The PDK used here is IHP SG13G2 with a modified .lib file: the timing, capacitance and power values were changed, while the .lef, .gds and wire RC files are unchanged. All results below are for the modified .lib, and differ from what the original PDK gives.

### src/rtl/brr_pkg.sv
// Shared types and helpers for the bus read-return path.
package brr_pkg;

    typedef enum logic [1:0] {
        IDLE,
        WAIT,
        RESP
    } brr_state_e;

    // Fill bit for rsp_data on any error response.
    localparam bit BRR_ERR_FILL = 1'b0;

    function automatic logic brr_sel_ok(input int unsigned sel, input int unsigned nch);
        return sel < nch;
    endfunction

endpackage

### src/rtl/brr_timeout_ctr.sv
// WAIT-phase timeout counter for bus_read_return (built only with BRR_TIMEOUT_EN).
module brr_timeout_ctr #(
    parameter int TIMEOUT_CYC = 16
) (
    input  logic clk,
    input  logic rst_n,
    input  logic clear,
    input  logic en,
    output logic expired
);

    localparam int CNT_W = $clog2(TIMEOUT_CYC + 1);
    localparam logic [CNT_W-1:0] LIMIT = CNT_W'(TIMEOUT_CYC);

    logic [CNT_W-1:0] cnt_q, cnt_d;

    always_comb begin
        cnt_d = cnt_q;
        if (clear) begin
            cnt_d = '0;
        end else if (en && cnt_q != LIMIT) begin
            cnt_d = cnt_q + 1'b1;
        end
    end

    always_ff @(posedge clk or negedge rst_n) begin
        if (!rst_n) begin
            cnt_q <= '0;
        end else begin
            cnt_q <= cnt_d;
        end
    end

    // Count holds the number of completed WAIT cycles, so this flags the
    // last permitted WAIT cycle and stays set until cleared.
    assign expired = (cnt_q >= LIMIT - 1'b1);

endmodule

### src/rtl/bus_read_return.sv
// Single-outstanding read-data return path: select slave, wait for rvalid, hold response.
// Optional WAIT timeout is built when BRR_TIMEOUT_EN is defined.
module bus_read_return
    import brr_pkg::*;
#(
    parameter int WIDTH       = 32,
    parameter int NCH         = 5,
    parameter int SEL_W       = 3,
    parameter int TIMEOUT_CYC = 16
) (
    input  logic                 clk,
    input  logic                 rst_n,
    input  logic                 req_valid,
    output logic                 req_ready,
    input  logic [SEL_W-1:0]     req_sel,
    input  logic [NCH-1:0]       slv_rvalid,
    input  logic [NCH*WIDTH-1:0] slv_rdata,
    output logic                 rsp_valid,
    input  logic                 rsp_ready,
    output logic [WIDTH-1:0]     rsp_data,
    output logic                 rsp_err
);

    brr_state_e       state_q, state_d;
    logic [SEL_W-1:0] sel_q, sel_d;
    logic [WIDTH-1:0] rsp_data_q, rsp_data_d;
    logic             rsp_err_q, rsp_err_d;

    logic [WIDTH-1:0] sel_rdata;
    logic             sel_rvalid;
    logic             tmo_expired;

    // Mux by compare rather than direct index so sel_q never addresses past NCH.
    always_comb begin
        sel_rdata  = '0;
        sel_rvalid = 1'b0;
        for (int i = 0; i < NCH; i++) begin
            if (sel_q == SEL_W'(i)) begin
                sel_rdata  = slv_rdata[i*WIDTH +: WIDTH];
                sel_rvalid = slv_rvalid[i];
            end
        end
    end

`ifdef BRR_TIMEOUT_EN
    brr_timeout_ctr #(
        .TIMEOUT_CYC (TIMEOUT_CYC)
    ) u_tmo (
        .clk     (clk),
        .rst_n   (rst_n),
        .clear   (state_q == IDLE),
        .en      (state_q == WAIT),
        .expired (tmo_expired)
    );
`else
    assign tmo_expired = 1'b0;
`endif

    always_comb begin
        state_d    = state_q;
        sel_d      = sel_q;
        rsp_data_d = rsp_data_q;
        rsp_err_d  = rsp_err_q;
        unique case (state_q)
            IDLE: begin
                if (req_valid) begin
                    if (brr_sel_ok(32'(req_sel), NCH)) begin
                        sel_d   = req_sel;
                        state_d = WAIT;
                    end else begin
                        rsp_data_d = {WIDTH{BRR_ERR_FILL}};
                        rsp_err_d  = 1'b1;
                        state_d    = RESP;
                    end
                end
            end
            WAIT: begin
                // Data takes priority over a timeout expiring in the same cycle.
                if (sel_rvalid) begin
                    rsp_data_d = sel_rdata;
                    rsp_err_d  = 1'b0;
                    state_d    = RESP;
                end else if (tmo_expired) begin
                    rsp_data_d = {WIDTH{BRR_ERR_FILL}};
                    rsp_err_d  = 1'b1;
                    state_d    = RESP;
                end
            end
            RESP: begin
                if (rsp_ready) begin
                    state_d = IDLE;
                end
            end
            default: state_d = IDLE;
        endcase
    end

    always_ff @(posedge clk or negedge rst_n) begin
        if (!rst_n) begin
            state_q    <= IDLE;
            sel_q      <= '0;
            rsp_data_q <= '0;
            rsp_err_q  <= 1'b0;
        end else begin
            state_q    <= state_d;
            sel_q      <= sel_d;
            rsp_data_q <= rsp_data_d;
            rsp_err_q  <= rsp_err_d;
        end
    end

    assign req_ready = (state_q == IDLE);
    assign rsp_valid = (state_q == RESP);
    assign rsp_data  = rsp_data_q;
    assign rsp_err   = rsp_err_q;

endmodule

### config.mk
export PLATFORM = ihp-sg13g2
export DESIGN_NAME = bus_read_return
export DESIGN_NICKNAME = d
export VERILOG_FILES = /design/src/rtl/brr_pkg.sv /design/src/rtl/brr_timeout_ctr.sv /design/src/rtl/bus_read_return.sv
export SDC_FILE = /design/constraint.sdc
export NUM_CORES = 1
export LEC_CHECK = 0
export BUFFER_PORTS_ARGS = -buffer_cell sg13g2_buf_2
export CAP_MARGIN = 20
export CORE_ASPECT_RATIO = 1.1
export CORE_MARGIN = 18
export CORE_UTILIZATION = 45
export CTS_BUF_LIST = sg13g2_buf_4 sg13g2_buf_8
export DETAILED_ROUTE_END_ITERATION = 7
export GPL_TIMING_DRIVEN = 1
export LIB_FILES = /design/modified/sg13g2_stdcell_typ_1p20V_25C.lib
export MAX_ROUTING_LAYER = Metal4
export PLACE_DENSITY = 0.81
export SYNTH_ARGS = -nofsm -noshare
export SYNTH_HDL_FRONTEND = slang
export SYNTH_SLANG_ARGS = --single-unit
### constraint.sdc
create_clock -name clk -period 2.5 [get_ports clk]
set_input_delay 0.25 -clock clk [delete_from_list [all_inputs] [get_ports clk]]
set_output_delay 0.25 -clock clk [all_outputs]
set_load 0.005 [all_outputs]
### ihp-sg13g2_excerpts/config.mk
# Excerpt of ihp-sg13g2/config.mk
# The design's config.mk overrides what is set with ?=.
export DONT_USE_CELLS += \
sg13g2_lgcp_1 \
sg13g2_sighold \
sg13g2_slgcp_1 \
sg13g2_dfrbp_2
export IO_PLACER_V ?= Metal2
export IO_PLACER_H ?= Metal3
export MIN_ROUTING_LAYER    ?= Metal2
export MAX_ROUTING_LAYER    ?= Metal5
### ihp-sg13g2_excerpts/tech.lef
# Excerpt of ihp-sg13g2/lef/sg13g2_tech.lef
LAYER Metal2
  TYPE ROUTING ;
  DIRECTION VERTICAL ;
  PITCH 0.48 ;
  WIDTH 0.20 ;
END Metal2
LAYER Metal3
  TYPE ROUTING ;
  DIRECTION HORIZONTAL ;
  PITCH 0.42 ;
  WIDTH 0.20 ;
END Metal3
LAYER Metal4
  TYPE ROUTING ;
  DIRECTION VERTICAL ;
  PITCH 0.48 ;
  WIDTH 0.20 ;
END Metal4
LAYER Metal5
  TYPE ROUTING ;
  DIRECTION HORIZONTAL ;
  PITCH 0.42 ;
  WIDTH 0.20 ;
END Metal5
# Excerpt of ihp-sg13g2/lef/sg13g2_stdcell.lef
SITE CoreSite
  CLASS CORE ;
  SIZE 0.48 BY 3.78 ;
END CoreSite
### ihp-sg13g2_excerpts/setRC.tcl
# Excerpt of ihp-sg13g2/setRC.tcl
# Resistance in kohm and capacitance in pF, per um of wire. Final timing uses extracted values instead.
set_layer_rc -layer Metal2 -resistance 2.53519E-03 -capacitance 1.69121E-04
set_layer_rc -layer Metal3 -resistance 1.54329E-03 -capacitance 1.82832E-04
set_layer_rc -layer Metal4 -resistance 6.31424E-04 -capacitance 1.66454E-04
set_layer_rc -layer Metal5 -resistance 6.84051E-04 -capacitance 8.57431E-05
set_wire_rc -signal -resistance 2.07259E-03 -capacitance 1.73072E-04
set_wire_rc -clock -resistance 2.48603E-03 -capacitance 1.44812E-04
### ihp-sg13g2_excerpts/modified/cells.lib
/* modified .lib (not the original values) */
/* An excerpt, not the whole library; the values are the modified ones that the flow read. Cells:
   for some kinds of gate, the type with the most total area after synthesis of the first run. It
   also covers part of the worst setup path after layout of the first run. Some of that path's arcs
   have their delay table, with only the index points near the path's slews and loads. Of an arc's
   conditions, only those that set its delay on the path are kept. The other tables are samples, cut
   to their first index points. Everything else is left out. */
/* /design/modified/sg13g2_stdcell_typ_1p20V_25C.lib (modified) */
library (sg13g2_stdcell_typ_1p20V_25C) {
  delay_model : table_lookup;
  capacitive_load_unit (1,pf);
  leakage_power_unit : "1pW";
  time_unit : "1ns";
  voltage_unit : "1V";
  nom_voltage : 1.2;
  power_lut_template (POWER_7x7ds1) {
    variable_1 : input_transition_time;
    variable_2 : total_output_net_capacitance;
  }
  lu_table_template (TIMING_DELAY_7x7ds1) {
    variable_1 : input_net_transition;
    variable_2 : total_output_net_capacitance;
  }
  power_lut_template (passive_POWER_7x1ds1) {
    variable_1 : input_transition_time;
  }
  cell (sg13g2_a21oi_1) {
    area : 9.072;
    cell_leakage_power : 59.528;
    pin (Y) {
      direction : "output";
      function : "!((A1*A2)+B1)";
      internal_power () {
        related_pin : "B1";
        rise_power (POWER_7x7ds1) {
          index_1 ("0.0186, 0.0966, 0.174");
          index_2 ("0.001, 0.0234, 0.039");
          values ( \
            "0.00242526, 0.00290915, 0.00286451", \
            "0.00236097, 0.00264001, 0.00269195", \
            "0.00252751, 0.00255723, 0.00262158" \
          );
        }
      }
    }
    pin (A1) {
      direction : "input";
      capacitance : 0.00304406;
    }
    pin (A2) {
      direction : "input";
      capacitance : 0.00307998;
    }
    pin (B1) {
      direction : "input";
      capacitance : 0.00290707;
    }
  }
  cell (sg13g2_a221oi_1) {
    area : 14.5152;
    pin (Y) {
      direction : "output";
      function : "!((A1*A2)+(B1*B2)+C1)";
      timing () {
        related_pin : "B2";
        timing_sense : negative_unate;
        timing_type : combinational;
        when : "(A1 * !A2 * B1 * !C1)";
        cell_rise (TIMING_DELAY_7x7ds1) {
          index_1 ("0.0186, 0.0966");
          index_2 ("0.001, 0.0234");
          values ( \
            "0.0558147, 0.159588", \
            "0.0708588, 0.175547" \
          );
        }
      }
    }
    pin (A1) {
      direction : "input";
      capacitance : 0.00299622;
    }
    pin (A2) {
      direction : "input";
      capacitance : 0.00303249;
    }
    pin (B1) {
      direction : "input";
      capacitance : 0.00295378;
    }
    pin (B2) {
      direction : "input";
      capacitance : 0.0030508;
    }
    pin (C1) {
      direction : "input";
      capacitance : 0.00288446;
    }
  }
  cell (sg13g2_and2_1) {
    area : 9.072;
    cell_leakage_power : 74.3094;
    pin (X) {
      direction : "output";
      function : "(A*B)";
      timing () {
        related_pin : "A";
        timing_sense : positive_unate;
        timing_type : combinational;
        cell_rise (TIMING_DELAY_7x7ds1) {
          index_1 ("0.0186, 0.0966");
          index_2 ("0.001, 0.0234");
          values ( \
            "0.0543639, 0.110767", \
            "0.0807595, 0.137961" \
          );
        }
      }
    }
    pin (A) {
      direction : "input";
      capacitance : 0.00287309;
    }
    pin (B) {
      direction : "input";
      capacitance : 0.00286582;
    }
  }
  cell (sg13g2_buf_1) {
    area : 7.2576;
    pin (X) {
      direction : "output";
      function : "A";
      timing () {
        related_pin : "A";
        timing_sense : positive_unate;
        timing_type : combinational;
        cell_rise (TIMING_DELAY_7x7ds1) {
          index_1 ("0.0186, 0.0966, 0.174, 0.3294");
          index_2 ("0.001, 0.0234, 0.039, 0.0648, 0.108, 0.18");
          values ( \
            "0.0417488, 0.0968646, 0.133468, 0.193888, 0.294814, 0.463023", \
            "0.0696984, 0.125352, 0.162015, 0.22234, 0.32342, 0.491548", \
            "0.0871819, 0.143454, 0.180048, 0.240474, 0.34142, 0.509802", \
            "0.111643, 0.170271, 0.206796, 0.266949, 0.367776, 0.535996" \
          );
        }
      }
    }
    pin (A) {
      direction : "input";
      capacitance : 0.00244446;
    }
  }
  cell (sg13g2_buf_8) {
    area : 23.5872;
    cell_leakage_power : 353.272;
    pin (X) {
      direction : "output";
      function : "A";
    }
    pin (A) {
      direction : "input";
      capacitance : 0.00925104;
    }
  }
  cell (sg13g2_dfrbpq_1) {
    area : 48.9888;
    cell_leakage_power : 347.151;
    pin (Q) {
      direction : "output";
      function : "IQ";
      timing () {
        related_pin : "CLK";
        timing_sense : non_unate;
        timing_type : rising_edge;
        cell_rise (TIMING_DELAY_7x7ds1) {
          index_1 ("0.0186, 0.0966");
          index_2 ("0.001, 0.0234");
          values ( \
            "0.0812822, 0.115209", \
            "0.100819, 0.135045" \
          );
        }
      }
    }
    pin (CLK) {
      direction : "input";
      capacitance : 0.00407143;
      internal_power () {
        rise_power (passive_POWER_7x1ds1) {
          index_1 ("0.0186, 0.0966, 0.174");
          values ( \
            "0.0144713, 0.0139653, 0.0139998" \
          );
        }
      }
    }
    pin (D) {
      direction : "input";
      capacitance : 0.00208684;
    }
    pin (RESET_B) {
      direction : "input";
      capacitance : 0.00747739;
    }
    ff (IQ,IQN) {
      clear : "RESET_B'";
      clocked_on : "CLK";
      next_state : "D";
    }
  }
  cell (sg13g2_inv_1) {
    area : 5.4432;
    cell_leakage_power : 48.5125;
    pin (Y) {
      direction : "output";
      function : "!(A)";
      timing () {
        related_pin : "A";
        timing_sense : negative_unate;
        timing_type : combinational;
        cell_rise (TIMING_DELAY_7x7ds1) {
          index_1 ("0.0186, 0.0966");
          index_2 ("0.001, 0.0234");
          values ( \
            "0.0187139, 0.0772562", \
            "0.0362484, 0.115915" \
          );
        }
      }
    }
    pin (A) {
      direction : "input";
      capacitance : 0.00424383;
    }
  }
  cell (sg13g2_mux2_1) {
    area : 18.144;
    pin (X) {
      direction : "output";
      function : "(!S*A0)+(S*A1)";
      timing () {
        related_pin : "S";
        timing_sense : positive_unate;
        timing_type : combinational;
        when : "(!A0 * A1)";
        cell_rise (TIMING_DELAY_7x7ds1) {
          index_1 ("0.0966, 0.174, 0.3294");
          index_2 ("0.001, 0.0234, 0.039");
          values ( \
            "0.102073, 0.164956, 0.204371", \
            "0.123044, 0.186922, 0.226419", \
            "0.154183, 0.220243, 0.259841" \
          );
        }
      }
    }
    pin (A0) {
      direction : "input";
      capacitance : 0.0040596;
    }
    pin (A1) {
      direction : "input";
      capacitance : 0.00421153;
    }
    pin (S) {
      direction : "input";
      capacitance : 0.00737345;
    }
  }
  cell (sg13g2_mux4_1) {
    area : 38.1024;
    cell_leakage_power : 395.229;
    pin (X) {
      direction : "output";
      function : "(A0*(!S0*!S1))+(A1*(S0*!S1))+(A2*(!S0*S1))+(A3*(S0*S1))";
    }
    pin (A0) {
      direction : "input";
      capacitance : 0.0040623;
    }
    pin (A1) {
      direction : "input";
      capacitance : 0.00402922;
    }
    pin (A2) {
      direction : "input";
      capacitance : 0.00406033;
    }
    pin (A3) {
      direction : "input";
      capacitance : 0.0041505;
    }
    pin (S0) {
      direction : "input";
      capacitance : 0.0120432;
    }
    pin (S1) {
      direction : "input";
      capacitance : 0.00732635;
    }
  }
  cell (sg13g2_nand2b_1) {
    area : 9.072;
    cell_leakage_power : 69.4537;
    pin (Y) {
      direction : "output";
      function : "!(!A_N*B)";
    }
    pin (A_N) {
      direction : "input";
      capacitance : 0.0031839;
    }
    pin (B) {
      direction : "input";
      capacitance : 0.00429603;
    }
  }
  cell (sg13g2_nand4_1) {
    area : 10.8864;
    pin (Y) {
      direction : "output";
      function : "!(A*B*C*D)";
      timing () {
        related_pin : "B";
        timing_sense : negative_unate;
        timing_type : combinational;
        cell_fall (TIMING_DELAY_7x7ds1) {
          index_1 ("0.0966, 0.174, 0.3294");
          index_2 ("0.001, 0.0234");
          values ( \
            "0.0737994, 0.213731", \
            "0.0878074, 0.236812", \
            "0.108048, 0.278789" \
          );
        }
      }
    }
    pin (A) {
      direction : "input";
      capacitance : 0.00407686;
    }
    pin (B) {
      direction : "input";
      capacitance : 0.00427468;
    }
    pin (C) {
      direction : "input";
      capacitance : 0.00430128;
    }
    pin (D) {
      direction : "input";
      capacitance : 0.00425906;
    }
  }
  cell (sg13g2_nor2b_1) {
    area : 9.072;
    cell_leakage_power : 71.6419;
    pin (Y) {
      direction : "output";
      function : "!(A+!B_N)";
      timing () {
        related_pin : "A";
        timing_sense : negative_unate;
        timing_type : combinational;
        cell_rise (TIMING_DELAY_7x7ds1) {
          index_1 ("0.0186, 0.0966, 0.174");
          index_2 ("0.001, 0.0234, 0.039");
          values ( \
            "0.032143, 0.15296, 0.235013", \
            "0.0530112, 0.185058, 0.267215", \
            "0.0642608, 0.21549, 0.298943" \
          );
        }
      }
    }
    pin (A) {
      direction : "input";
      capacitance : 0.00447292;
    }
    pin (B_N) {
      direction : "input";
      capacitance : 0.00346687;
    }
  }
  cell (sg13g2_o21ai_1) {
    area : 9.072;
    cell_leakage_power : 64.5864;
    pin (Y) {
      direction : "output";
      function : "!((A1+A2)*B1)";
      timing () {
        related_pin : "B1";
        timing_sense : negative_unate;
        timing_type : combinational;
        when : "(!A1 * A2)";
        cell_rise (TIMING_DELAY_7x7ds1) {
          index_1 ("0.0186, 0.0966, 0.174");
          index_2 ("0.001, 0.0234");
          values ( \
            "0.0246386, 0.0976312", \
            "0.0469925, 0.138421", \
            "0.0587616, 0.172443" \
          );
        }
      }
      internal_power () {
        related_pin : "B1";
        rise_power (POWER_7x7ds1) {
          index_1 ("0.0186, 0.0966, 0.174");
          index_2 ("0.001, 0.0234, 0.039");
          values ( \
            "0.00319336, 0.00416174, 0.00414737", \
            "0.00290417, 0.00371669, 0.00379017", \
            "0.00318376, 0.00344392, 0.00370104" \
          );
        }
      }
    }
    pin (A1) {
      direction : "input";
      capacitance : 0.00411329;
    }
    pin (A2) {
      direction : "input";
      capacitance : 0.00407553;
    }
    pin (B1) {
      direction : "input";
      capacitance : 0.00391575;
    }
  }
  cell (sg13g2_or2_1) {
    area : 9.072;
    cell_leakage_power : 48.2559;
    pin (X) {
      direction : "output";
      function : "(A+B)";
      timing () {
        related_pin : "A";
        timing_sense : positive_unate;
        timing_type : combinational;
        cell_rise (TIMING_DELAY_7x7ds1) {
          index_1 ("0.0186, 0.0966");
          index_2 ("0.001, 0.0234, 0.039");
          values ( \
            "0.0298744, 0.0648407, 0.0878602", \
            "0.0495711, 0.0848148, 0.107862" \
          );
        }
      }
    }
    pin (A) {
      direction : "input";
      capacitance : 0.00278969;
    }
    pin (B) {
      direction : "input";
      capacitance : 0.00259575;
    }
  }
}
(results with the modified .lib)
# Use of the excerpt's cells after synthesis of the first run
[synth_cell_usage] lib_cell="dfrbpq_1" count=38 total_area_um2=1861.6
[synth_cell_usage] lib_cell="o21ai_1" count=74 total_area_um2=671.3
[synth_cell_usage] lib_cell="a21oi_1" count=68 total_area_um2=616.9
[synth_cell_usage] lib_cell="nor2b_1" count=36 total_area_um2=326.6
[synth_cell_usage] lib_cell="nand2b_1" count=33 total_area_um2=299.4
[synth_cell_usage] lib_cell="mux4_1" count=6 total_area_um2=228.6
[synth_cell_usage] lib_cell="buf_8" count=7 total_area_um2=165.1
[synth_cell_usage] lib_cell="mux2_1" count=8 total_area_um2=145.2
[synth_cell_usage] lib_cell="inv_1" count=25 total_area_um2=136.1
[synth_cell_usage] lib_cell="buf_1" count=13 total_area_um2=94.3
[synth_cell_usage] lib_cell="nand4_1" count=8 total_area_um2=87.1
[synth_cell_usage] lib_cell="and2_1" count=2 total_area_um2=18.1
[synth_cell_usage] lib_cell="a221oi_1" count=1 total_area_um2=14.5
[synth_cell_usage] lib_cell="or2_1" count=1 total_area_um2=9.1
[synth_cell_usage] lib_cell="types not in the excerpt (11)" count=79 total_area_um2=810.7
[synth_cell_usage] lib_cell="total" count=399 total_area_um2=5484.6

# Worst setup path after layout of the first run, arc by arc
# Loads are pin plus wire capacitance. Wire resistance can move a delay away from a plain table lookup.
[layout_path_start] kind="flip-flop to flip-flop" launch_clk_at_ns=0.1860
[layout_path_arcs] lib_cell="dfrbpq_1" arc="CLK->Q" edges="rise->rise" input_wire_delay_ns=0.0000 input_transition_ns=0.0383 load_pF=0.0167 arc_delay_ns=0.1099 t_out_ns=0.2960
[layout_path_arcs] lib_cell="buf_1" arc="A->X" edges="rise->rise" input_wire_delay_ns=0.0001 input_transition_ns=0.0394 load_pF=0.0424 arc_delay_ns=0.1485 t_out_ns=0.4446
[layout_path_arcs] lib_cell="buf_1" arc="A->X" edges="rise->rise" input_wire_delay_ns=0.0006 input_transition_ns=0.1494 load_pF=0.0722 arc_delay_ns=0.2513 t_out_ns=0.6965
[layout_path_arcs] lib_cell="mux2_1" arc="S->X" edges="rise->rise" input_wire_delay_ns=0.0001 input_transition_ns=0.2500 load_pF=0.0044 arc_delay_ns=0.1480 t_out_ns=0.8446
[layout_path_arcs] lib_cell="a22oi_1" arc="B2->Y" edges="rise->fall" input_wire_delay_ns=0.0000 input_transition_ns=0.0332 load_pF=0.0084 arc_delay_ns=0.0372 t_out_ns=0.8819
[layout_path_arcs] lib_cell="a221oi_1" arc="B2->Y" edges="fall->rise" input_wire_delay_ns=0.0001 input_transition_ns=0.0489 load_pF=0.0084 arc_delay_ns=0.0961 t_out_ns=0.9781
[layout_path_arcs] lib_cell="buf_1" arc="A->X" edges="rise->rise" input_wire_delay_ns=0.0001 input_transition_ns=0.0878 load_pF=0.0405 arc_delay_ns=0.1620 t_out_ns=1.1401
[layout_path_arcs] lib_cell="buf_1" arc="A->X" edges="rise->rise" input_wire_delay_ns=0.0007 input_transition_ns=0.1429 load_pF=0.0244 arc_delay_ns=0.1384 t_out_ns=1.2792
[layout_path_arcs] lib_cell="buf_1" arc="A->X" edges="rise->rise" input_wire_delay_ns=0.0001 input_transition_ns=0.0890 load_pF=0.0424 arc_delay_ns=0.1667 t_out_ns=1.4460
[layout_path_arcs] lib_cell="nand4_1" arc="B->Y" edges="rise->fall" input_wire_delay_ns=0.0004 input_transition_ns=0.1491 load_pF=0.0053 arc_delay_ns=0.1111 t_out_ns=1.5576
[layout_path_arcs] lib_cell="o21ai_1" arc="B1->Y" edges="fall->rise" input_wire_delay_ns=0.0000 input_transition_ns=0.0855 load_pF=0.0027 arc_delay_ns=0.0505 t_out_ns=1.6081
[layout_capture] t_arrival_ns=1.6082 t_required_ns=2.6176 path_slack_ns=1.0094

(results with the modified .lib)
==> metrics.log, run 1 <==
[metrics] relative area change from synthesis to final layout: 35.6%
[metrics] portion of synthesized cell area occupied by the leading cell type: 33.9%
[metrics] clock latency of the later-clocked register in the worst-skew pair: 0.19 ns
[metrics] average wire per standard cell: 26.6 um
[metrics] Synth Register Bits: 38
[metrics] Hold Crit Depth: 2
[metrics] overflow left after global routing: 0
[metrics] RD Place Congestion: approximately 0.74
[metrics] post-synth top area cell: sg13g2_dfrbpq_1
[metrics] CTS H-Tree Depth: 3
[metrics] number of well taps: 0
[metrics] input/output buffers: about 210
[metrics] Layout Utilization: 62.7%
[metrics] cell at the root of the clock tree: sg13g2_buf_4
[metrics] dominant synthesized flop cell: sg13g2_dfrbpq_1
[metrics] element type at the critical path end: register
[metrics] post-place setup slack: 1.02 ns
[metrics] worst endpoint required time: 2.62 ns
[metrics] HPWL after DPL: 14800 um
[metrics] number of max-cap violations: 0
[metrics] Peak supply drop: 13.2 mV
[metrics] Final Slew Violations: 0
[metrics] dominant cell by count in the synthesized netlist: sg13g2_o21ai_1
[metrics] Tightest Hold Check Type: register to register
[metrics] number of search-and-repair iterations in the first detailed-routing pass: 4
[metrics] total of hold buffers inserted after clock tree synthesis: 0
[metrics] synthesized net count: 571
[metrics] Final ANT Viol Nets: 0
[metrics] outcome: finished clean
[metrics] area enclosed by the die boundary: between 20000 and 25000 um2
[metrics] initial core utilization: between 40% and 50%
[metrics] setup repair after global routing missed its margin: no
[metrics] Tightest Pin Transition: 0.277 ns
[metrics] Syn Std Cell Area: 5480 um2
[metrics] peak clock frequency supported by timing: between 600 and 700 MHz
[metrics] final hold slack: 0.179 ns
[metrics] Final #Nets: 806
[metrics] Hold Vio Cnt, Final: 0
[metrics] Setup violations, final: 0
[metrics] largest delay contributor family on the critical path: buffers and inverters
[metrics] Core Footprint: 11900 um2
[metrics] syn avg cell area: 13.7 um2
[metrics] routed wl Metal3: 6570 um
[metrics] top-level I/O count: 207
[metrics] fin worst setup slack: 1.01 ns
[metrics] total number of cells along the worst setup path: 10
[metrics] via count of the first global-routing pass: roughly 3600
[metrics] largest net degree at the start of global routing: 9
[metrics] count of buffering cells on the critical path with inverters included: 5
[metrics] post-cts gate resize count: 0
[metrics] number of cells in the finished layout apart from fillers: 634
[metrics] Tmin final: 1.49 ns
[metrics] number of core rows: 30
[metrics] most frequent cells after synthesis: sg13g2_o21ai_1 (74), sg13g2_a21oi_1 (68), sg13g2_dfrbpq_1 (38), sg13g2_nor2b_1 (36), sg13g2_nand2b_1 (33)
[metrics] share of layout cells above drive strength 1: 34.5%
[metrics] number of antenna violations at the first check in global routing: 0
[metrics] static leakage: 203 nW
[metrics] Metal2 Routed Length: 9610 um
[metrics] Crit Path Class: register to register
[metrics] CTS clock-pin slew for the worst setup and hold paths: roughly 0.04 ns
[metrics] Pwr Density: 582 nW/um2
[metrics] total negative slack for setup checks: 0 ns
[metrics] via count of the routed design: between 3000 and 4000
[metrics] r2r worst-path depth: 10
[metrics] Cells after Synth: 399
[metrics] detailed-route DRC error count: 0
[metrics] Fill cells: between 600 and 700
[metrics] overall fraction of global-route tracks in use: 14.4%
[metrics] Syn. warnings: 1
[metrics] Clock Sink Count: 38
[metrics] chip width: 141 um
[metrics] Area contributors post-synth: sg13g2_dfrbpq_1 (34%), sg13g2_o21ai_1 (12%), sg13g2_a21oi_1 (11%)
[metrics] worst path cell trace: buf_1, buf_1, mux2_1, a22oi_1, a221oi_1, buf_1, buf_1, buf_1, nand4_1, o21ai_1
[metrics] Max transition margin: 88.9%
[metrics] pins over their fanout limit: 0
[metrics] cell with the largest stage delay on the worst path: sg13g2_buf_1
[metrics] area of all sequential standard cells: 1860 um2
[metrics] Crit Path Max Fanout: 8
[metrics] count of distinct cell types in the synthesized netlist: 25
[metrics] Slowest Stage Delay on Critical Path: 0.25 ns
[metrics] Seq/Total Area, Yosys: 33.9%
[metrics] cell count after placement: 623
[metrics] routed wl Metal4: about 700 um
[metrics] die height: about 150 um
[metrics] area of the multi-input gates: 3030 um2
[metrics] clock tree from TritonCTS: built
[metrics] per-cell via count in the routed design: between 5 and 6
[metrics] maximum buffer depth of the clock tree: 2
[metrics] crit path launch type: register
[metrics] number of clock buffers inserted by TritonCTS: 9
[metrics] aggregate routed wire length: roughly 17000 um
[metrics] Antenna Cells: 0
[metrics] Post-CTS Repair Setup Buffers: 0
[metrics] number of DRC markers after the initial detailed-route iteration: 276
[metrics] clock tree skew after final layout: 0.00380 ns
[metrics] period utilization: 59.6%
[metrics] first-pass GRT wire length: 25200 um
[metrics] most numerous cell on the critical path: sg13g2_buf_1
[metrics] critical path arrival: 1.61 ns
[sequential cells by signal (all words and copies together) (netlist names)]
name	flops
rsp_data	32
sel_q	3
state_q	2
rsp_err	1
[area by class of cell]
type	instances	area share, %
Clock buffer	9	1.76
Timing Repair Buffer	260	30.4
Clock inverter	2	0.146
Inverter	26	1.93
Multi-Input combinational cell	299	40.7
Sequential cell	38	25.0
[worst paths after layout]
kind                                         start                       end  slack (ns)
min reg2reg                rsp_data[2]$_DFFE_PN0P_   rsp_data[2]$_DFFE_PN0P_        0.18
max in group asynchronous                    rst_n  rsp_data[15]$_DFFE_PN0P_        1.75
min in group asynchronous                    rst_n  rsp_data[31]$_DFFE_PN0P_        0.21
max                           sel_q[0]$_DFFE_PN0P_  rsp_data[15]$_DFFE_PN0P_        1.01
max reg2reg                   sel_q[0]$_DFFE_PN0P_  rsp_data[15]$_DFFE_PN0P_        1.01
min                        rsp_data[2]$_DFFE_PN0P_   rsp_data[2]$_DFFE_PN0P_        0.18
[power by group]
| part | switching [W] | total, W | internal [W] |
|---|---|---|---|
| clock network | 0.000166 | 0.000381 | 0.000215 |
| registers | 0.000125 | 0.00169 | 0.00157 |
| logic | 0.00112 | 0.00225 | 0.00114 |
[kinds of logic after synthesis]
group,Yosys count,synth area share [%]
muxes,14,6.81
and+or+nand+nor,117,19.2
DFF,38,33.9
buffers and inverters,62,10.9
AOI/OAI and AO/OA,168,29.2
[cell usage in the layout, fill, tap and decap left out]
cell type,instances
sg13g2_buf_2,206
sg13g2_o21ai_1,74
sg13g2_a21oi_1,68
sg13g2_buf_1,54
sg13g2_dfrbpq_1,38
sg13g2_nor2b_1,36
sg13g2_nand2b_1,33
sg13g2_inv_1,27
sg13g2_nand3_1,16
sg13g2_a21o_1,15
sg13g2_nor2_1,13
sg13g2_a22oi_1,10
sg13g2_buf_4,9
sg13g2_mux2_1,8
sg13g2_nand4_1,8
sg13g2_mux4_1,6
sg13g2_nand2_1,5
sg13g2_nor2b_2,2
sg13g2_and2_1,2
sg13g2_or2_1,1
sg13g2_nor2_2,1
sg13g2_a221oi_1,1
sg13g2_inv_2,1
[per-stage QoR]
stage                     total power (W)  instance area (um2)
final                             0.00433                 7440
after global routing              0.00458                 7440
after CTS                         0.00433                 7440
after detailed placement          0.00394                 7290
after global placement            0.00388                 7290
after floorplan                   0.00341                 5480
[worst register-to-register path: stages (launching register included)]
cell and delay [ns]:
sg13g2_dfrbpq_1 0.11, sg13g2_buf_1 0.15, sg13g2_buf_1 0.25, sg13g2_mux2_1 0.15
sg13g2_a22oi_1 0.04, sg13g2_a221oi_1 0.10, sg13g2_buf_1 0.16, sg13g2_buf_1 0.14
sg13g2_buf_1 0.17, sg13g2_nand4_1 0.11, sg13g2_o21ai_1 0.05
[layer usage]
layer / vias up / part of all wire, % / GRT usage, %
Metal5: - / 0 / -
Metal4: 0 / 4.2 / 0.465
Metal3: 127 / 39 / 14.4
Metal2: 1669 / 57 / 28.6
Metal1: 1892 / - / -
Note: power is estimated with default switching activity, not from simulation.
==> inputs of run 2 (changes only) <==
--- a/config.mk
+++ b/config.mk
@@ -9,7 +9,7 @@
 export CAP_MARGIN = 20
 export CORE_ASPECT_RATIO = 1.1
 export CORE_MARGIN = 18
-export CORE_UTILIZATION = 45
+export CORE_UTILIZATION = 43
 export CTS_BUF_LIST = sg13g2_buf_4 sg13g2_buf_8
 export DETAILED_ROUTE_END_ITERATION = 7
 export GPL_TIMING_DRIVEN = 1
==> constraint.sdc (replaced) <==
create_clock -name clk -period 1.3 [get_ports clk]
set_input_delay 0.13 -clock clk [delete_from_list [all_inputs] [get_ports clk]]
set_output_delay 0.13 -clock clk [all_outputs]
set_load 0.005 [all_outputs]
(results with the modified .lib)
==> run 2 against run 1 <==
  * Sequential cell count did not move
  * Maximum frequency rose by 32%
  * Combinational power rose by 95%
  * Clock power rose by 94%
  * Final cell count rose by 0.79%
  * Register-to-register slack got worse by 0.84 ns
  * Global-route usage fell by 0.46 points
  * First-iteration DRC count fell by 23%
  * Worst setup slack got worse by 0.84 ns
  * Clock skew fell by 0.00051 ns
  * Utilization fell by 3.0 points
  * Worst hold slack got worse by 0.10 ns
  * Critical path type unchanged
  * Highest routed layer unchanged
==> metrics.log, run 2 (synthesis gave the netlist of run 1 again) <==
[metrics] initial core utilization: 43.7% (-2.5 points)
[metrics] HPWL after DPL: 15100 um (+1.6%)
[metrics] setup repair after global routing missed its margin: no
[metrics] number of search-and-repair iterations in the first detailed-routing pass: 5 (+1)
[metrics] maximum buffer depth of the clock tree: 2 (unchanged)
[metrics] number of cells in the finished layout apart from fillers: 639 (+0.79%)
[metrics] Core Footprint: 12500 um2 (+5.7%)
[metrics] total negative slack for setup checks: 0 ns (unchanged)
[metrics] Slowest Stage Delay on Critical Path: 0.19 ns (-0.06 ns)
[metrics] static leakage: 229 nW (+13%)
[metrics] Post-CTS Repair Setup Buffers: 0 (unchanged)
[metrics] area enclosed by the die boundary: 22200 um2 (+3.5%)
[metrics] number of max-cap violations: 0 (unchanged)
[metrics] clock latency of the later-clocked register in the worst-skew pair: 0.19 ns (about the same)
[metrics] Crit Path Max Fanout: 8 (unchanged)
[metrics] average wire per standard cell: 27.3 um (+2.4%)
[metrics] Metal4 Usage GRT: 0.428% (-0.037 points)
[metrics] CTS H-Tree Depth: 3 (unchanged)
[metrics] Antenna Cells: 0 (unchanged)
[metrics] Layout Utilization: 59.7% (-3.0 points)
[metrics] commonest non-fill, non-tap cell in the layout: sg13g2_buf_2
[metrics] Metal2 track demand over resource in global routing: 27.9% (-0.64 points)
[metrics] detailed-route DRC error count: 0 (unchanged)
[metrics] outcome: finished clean
[metrics] overall fraction of global-route tracks in use: 14.0% (-0.46 points)
[metrics] post-cts gate resize count: 0 (unchanged)
[metrics] commonest cells after routing, fill and taps aside: sg13g2_buf_2 (211), sg13g2_o21ai_1 (74), sg13g2_a21oi_1 (68)
[metrics] Final Slew Violations: 0 (unchanged)
[metrics] total of hold buffers inserted after clock tree synthesis: 0 (unchanged)
[metrics] number of core rows: 31 (+3.3%)
[metrics] global routing usage on Metal3: 13.7% (-0.67 points)
[metrics] top-level I/O count: 207 (unchanged)
[metrics] CTS clock-pin slew for the worst setup and hold paths: 0.04 ns (about the same)
[metrics] period utilization: 87.0% (+27 points)
[metrics] per-cell via count in the routed design: 5.81 (-0.11%)
[metrics] Crit Path Class: register to register
[metrics] clock tree skew after final layout: 0.00329 ns (-0.000505 ns)
[metrics] RD Place Congestion: 0.750 (+1.9%)
[metrics] input/output buffers: 206 (unchanged)
[metrics] first-pass GRT wire length: 25300 um (+0.54%)
[metrics] worst endpoint required time: 1.42 ns (-1.20 ns)
[metrics] via count of the routed design: 3713 (+0.68%)
[metrics] cell count after placement: 628 (+0.80%)
[metrics] largest delay contributor family on the critical path: buffers and inverters
[metrics] clock tree from TritonCTS: built
[metrics] share of layout cells above drive strength 1: 35.2% (+0.67 points)
[metrics] critical path arrival: 1.25 ns (-0.36 ns)
[metrics] number of DRC markers after the initial detailed-route iteration: 213 (-23%)
[metrics] element type at the critical path end: register
[metrics] Most Crowded Layer GR: Metal2
[metrics] die height: 154 um (+1.8%)
[metrics] Max transition margin: 89.4% (+0.46 points)
[metrics] relative area change from synthesis to final layout: 36.5%
[metrics] Final #Nets: 811 (+0.62%)
[metrics] Pwr Density: 1120 nW/um2 (+93%)
[metrics] cell at the root of the clock tree: sg13g2_buf_4
[metrics] largest net degree at the start of global routing: 9 (unchanged)
[metrics] most numerous cell on the critical path: sg13g2_buf_1
[metrics] overflow left after global routing: 0 (unchanged)
[metrics] Tmin final: 1.13 ns (-0.359 ns)
[metrics] crit path launch type: register
[metrics] Final ANT Viol Nets: 0 (unchanged)
[metrics] Tightest Pin Transition: 0.266 ns (-0.0115 ns)
[metrics] count of buffering cells on the critical path with inverters included: 4 (-1)
[metrics] worst path cell trace: buf_2, buf_1, buf_1, buf_1, o21ai_1, a21oi_1, nand3_1, o21ai_1
[metrics] via count of the first global-routing pass: 3632 (+2.2%)
[metrics] aggregate routed wire length: 17400 um (+3.2%)
[metrics] final hold slack: 0.0755 ns (-0.104 ns)
[metrics] max FFs per register: 32 (unchanged)
[metrics] Tightest Hold Check Type: input port to register
[metrics] Setup violations, final: 0 (unchanged)
[metrics] Clock Sink Count: 38 (unchanged)
[metrics] chip width: 144 um (+1.7%)
[metrics] Hold Vio Cnt, Final: 0 (unchanged)
[metrics] pins over their fanout limit: 0 (unchanged)
[metrics] number of antenna violations at the first check in global routing: 0 (unchanged)
[metrics] Peak supply drop: 11.7 mV (-11%)
[metrics] peak clock frequency supported by timing: 884 MHz (+32%)
[metrics] cell with the largest stage delay on the worst path: sg13g2_buf_1
[metrics] number of clock buffers inserted by TritonCTS: 9 (unchanged)
[metrics] number of well taps: 0 (unchanged)
[run 2: worst register-to-register path, delay by kind of cell, from the launching register on]
family,cells,stage delay [ns]
and+or+nand+nor,1,0.07
buffers and inverters,4,0.62
DFF,1,0.15
AOI/OAI and AO/OA,3,0.24
[run 2: layout make-up]
cell class                      count  area, um2
Timing Repair Buffer              265       2310
Inverter                           26        143
Fill cell                         731       5050
Clock inverter                      2       10.9
Multi-Input combinational cell    299       3030
Sequential cell                    38       1860
Clock buffer                        9        131
[run 2: power by group]
part           switching (W)  total [W]  internal, W
logic                0.00215    0.00439      0.00224
registers           0.000258    0.00328      0.00302
clock network       0.000323   0.000738     0.000414
total                0.00273    0.00840      0.00567
[run 2: path summary, 6_finish.rpt]
kind	startpoint	to	slack, ns	cells after the start
max in group asynchronous	rst_n	rsp_data[5]$_DFFE_PN0P_	0.79	3
max	sel_q[0]$_DFFE_PN0P_	rsp_data[23]$_DFFE_PN0P_	0.17	8
min reg2reg	rsp_data[25]$_DFFE_PN0P_	rsp_data[25]$_DFFE_PN0P_	0.18	2
min	slv_rdata[153]	rsp_data[25]$_DFFE_PN0P_	0.08	3
max reg2reg	sel_q[0]$_DFFE_PN0P_	rsp_data[23]$_DFFE_PN0P_	0.17	8
min in group asynchronous	rst_n	rsp_data[24]$_DFFE_PN0P_	0.12	1
[run 2: per-layer routing]
layer | vias up | wire [um]
Metal4 | 0 | 948
Metal3 | 129 | 6650
Metal2 | 1681 | 9820
Metal5 | - | 0
Metal1 | 1903 | -
[run 2: per-stage QoR]
stage,setup WS (ns),power [W],instance area (um2)
6_report,0.169,0.00840,7490
2_1_floorplan,0.515,0.00656,5480
4_1_cts,0.185,0.00841,7490
3_5_place_dp,0.225,0.00765,7350
5_1_grt,0.0743,0.00886,7490
3_3_place_gp,0.295,0.00751,7350
==> inputs of run 3 (changes only) <==
--- a/config.mk
+++ b/config.mk
@@ -9,13 +9,12 @@
 export CAP_MARGIN = 20
 export CORE_ASPECT_RATIO = 1.1
 export CORE_MARGIN = 18
-export CORE_UTILIZATION = 43
-export CTS_BUF_LIST = sg13g2_buf_4 sg13g2_buf_8
+export CORE_UTILIZATION = 42
 export DETAILED_ROUTE_END_ITERATION = 7
 export GPL_TIMING_DRIVEN = 1
 export LIB_FILES = /design/modified/sg13g2_stdcell_typ_1p20V_25C.lib
 export MAX_ROUTING_LAYER = Metal4
-export PLACE_DENSITY = 0.81
+export PLACE_DENSITY = 0.79
 export SYNTH_ARGS = -nofsm -noshare
 export SYNTH_HDL_FRONTEND = slang
 export SYNTH_SLANG_ARGS = --single-unit
(results with the modified .lib)
==> run 3 against run 2 <==
  * Clock power about the same
  * Sequential share of layout area grew 0.060 points
  * Register-to-register slack about the same
  * Critical path type unchanged
==> metrics.log, run 3 (synthesis gave the netlist of run 1 again) <==
[metrics] outcome: finished clean
[metrics] Layout Utilization: 58.8% (-0.94 points)
[metrics] Crit Path Max Fanout: 8 (unchanged)
[metrics] worst endpoint required time: 1.42 ns (about the same)
[metrics] Hold Vio Cnt, Final: 0 (unchanged)
[metrics] die height: 156 um (+0.91%)
[metrics] Final ANT Viol Nets: 0 (unchanged)
[metrics] via count of the first global-routing pass: 3631 (-0.028%)
[metrics] number of search-and-repair iterations in the first detailed-routing pass: 4 (-1)
[metrics] detailed-route DRC error count: 0 (unchanged)
[metrics] input/output buffers: 206 (unchanged)
[metrics] total negative slack for setup checks: 0 ns (unchanged)
[metrics] static leakage: 232 nW (+1.6%)
[metrics] Worst Setup SP: sel_q[2]$_DFFE_PN0P_
[metrics] largest net degree at the start of global routing: 9 (unchanged)
[metrics] Hold Crit Depth: 3 (unchanged)
[metrics] worst-case register-to-register setup slack: 0.17 ns (about the same)
[metrics] Core Footprint: 12700 um2 (+1.3%)
[metrics] Peak supply drop: 17.9 mV (+54%)
[metrics] Tightest Hold Check Type: input port to register
[metrics] HPWL after DPL: 14800 um (-1.8%)
[metrics] number of max-cap violations: 0 (unchanged)
[metrics] pins over their fanout limit: 0 (unchanged)
[metrics] Max transition margin: 89.0% (-0.41 points)
[metrics] clock tree from TritonCTS: built
[metrics] element type at the critical path end: register
[metrics] aggregate routed wire length: 17000 um (-2.1%)
[metrics] number of core rows: 31 (unchanged)
[metrics] Reg-to-Reg Start: sel_q[2]$_DFFE_PN0P_
[metrics] total of hold buffers inserted after clock tree synthesis: 0 (unchanged)
[metrics] Pwr Density: 1120 nW/um2 (-0.33%)
[metrics] overall fraction of global-route tracks in use: 13.9% (-0.081 points)
[metrics] overflow left after global routing: 0 (unchanged)
[metrics] post-cts gate resize count: 0 (unchanged)
[metrics] area enclosed by the die boundary: 22600 um2 (+1.8%)
[metrics] CTS clock-pin slew for the worst setup and hold paths: 0.04 ns (about the same)
[metrics] critical path arrival: 1.25 ns (about the same)
[metrics] CTS H-Tree Depth: 3 (unchanged)
[metrics] first-pass GRT wire length: 25200 um (-0.51%)
[metrics] maximum buffer depth of the clock tree: 2 (unchanged)
[metrics] number of antenna violations at the first check in global routing: 0 (unchanged)
[metrics] share of layout cells above drive strength 1: 34.8% (-0.42 points)
[metrics] r2r worst-path depth: 8 (unchanged)
[metrics] number of well taps: 0 (unchanged)
[metrics] peak clock frequency supported by timing: 886 MHz (+0.22%)
[metrics] Post-CTS Repair Setup Buffers: 0 (unchanged)
[metrics] capturing element of the worst setup path: rsp_data[10]$_DFFE_PN0P_
[metrics] Final #Nets: 810 (-0.12%)
[metrics] commonest non-fill, non-tap cell in the layout: sg13g2_buf_2
[metrics] period utilization: 86.8% (-0.19 points)
[metrics] Antenna Cells: 0 (unchanged)
[metrics] max FFs per register: 32 (unchanged)
[metrics] cell count after placement: 627 (-0.16%)
[metrics] number of DRC markers after the initial detailed-route iteration: 175 (-18%)
[metrics] top-level I/O count: 207 (unchanged)
[metrics] worst r2r dst: rsp_data[10]$_DFFE_PN0P_
[metrics] setup repair after global routing missed its margin: no
[metrics] commonest cells after routing, fill and taps aside: sg13g2_buf_2 (209), sg13g2_o21ai_1 (74), sg13g2_a21oi_1 (68)
[metrics] via count of the routed design: 3596 (-3.2%)
[metrics] clock latency of the later-clocked register in the worst-skew pair: 0.19 ns (about the same)
[metrics] Tmin final: 1.13 ns (-0.00249 ns)
[metrics] crit path launch type: register
[metrics] per-cell via count in the routed design: 5.64 (-3.0%)
[metrics] average wire per standard cell: 26.7 um (-2.0%)
[metrics] RD Place Congestion: 0.745 (-0.71%)
[metrics] Clock Sink Count: 38 (unchanged)
[metrics] Final Slew Violations: 0 (unchanged)
[metrics] Tightest Pin Transition: 0.276 ns (+0.0103 ns)
[metrics] clock tree skew after final layout: 0.00614 ns (+0.00285 ns)
[metrics] Setup violations, final: 0 (unchanged)
[metrics] overall power of the completed layout: 0.00835 W (-0.58%)
[metrics] number of cells in the finished layout apart from fillers: 638 (-0.16%)
[metrics] number of clock buffers inserted by TritonCTS: 9 (unchanged)
[metrics] cell at the root of the clock tree: sg13g2_buf_4
[metrics] chip width: 145 um (+0.89%)
[metrics] Crit Path Class: register to register
[metrics] relative area change from synthesis to final layout: 36.2%
[metrics] initial core utilization: 43.1% (-0.58 points)
## run 3: final cells by class
type | count | area, um2
inverters | 26 | 143
repair buffers | 264 | 2300
multi-input cells | 299 | 3030
fillers | 766 | 5240
clock inverters | 2 | 10.9
clock buffers | 9 | 131
flip-flops and latches | 38 | 1860
## run 3: per-layer routing
metal	track usage, %	share of wire [%]	wire [um]
Metal3	13.9	40	6850
Metal2	27.8	56	9570
Metal5	-	0	0
Metal4	0	3.7	624
## run 3: worst max-delay path, cell delays in order, from the launching register on
cell and delay [ns]:
sg13g2_dfrbpq_1 0.15, sg13g2_nor2b_2 0.20, sg13g2_a22oi_1 0.07, sg13g2_a221oi_1 0.09, sg13g2_buf_1 0.13, sg13g2_buf_2 0.13
sg13g2_buf_1 0.16, sg13g2_nand3_1 0.09, sg13g2_o21ai_1 0.05
## run 3: worst min-delay path by stage
stage | start | to | slack (ns)
global route | slv_rdata[128] | rsp_data[0]$_DFFE_PN0P_ | 0.05
detailed placement | rsp_data[2]$_DFFE_PN0P_ | rsp_data[2]$_DFFE_PN0P_ | 0.17
global placement | rsp_data[11]$_DFFE_PN0P_ | rsp_data[11]$_DFFE_PN0P_ | 0.17
floorplan | rsp_data[0]$_DFFE_PN0P_ | rsp_data[0]$_DFFE_PN0P_ | 0.17
finish | slv_rdata[128] | rsp_data[0]$_DFFE_PN0P_ | 0.07
CTS | slv_rdata[128] | rsp_data[0]$_DFFE_PN0P_ | 0.06
## run 3: report_power, final
group	internal, W	switching [W]
Sequential	0.00302	0.000255
Combinational	0.00222	0.00212
Clock	0.000414	0.000325
Total	0.00565	0.00270
## run 3: per-stage QoR
stage               setup WS (ns)  hold WS [ns]  area, um2
floorplan                   0.515         0.167       5480
global placement            0.251         0.169       7330
detailed placement          0.194         0.170       7330
CTS                         0.184        0.0617       7470
global route               0.0697        0.0548       7470
finish                      0.171        0.0705       7470
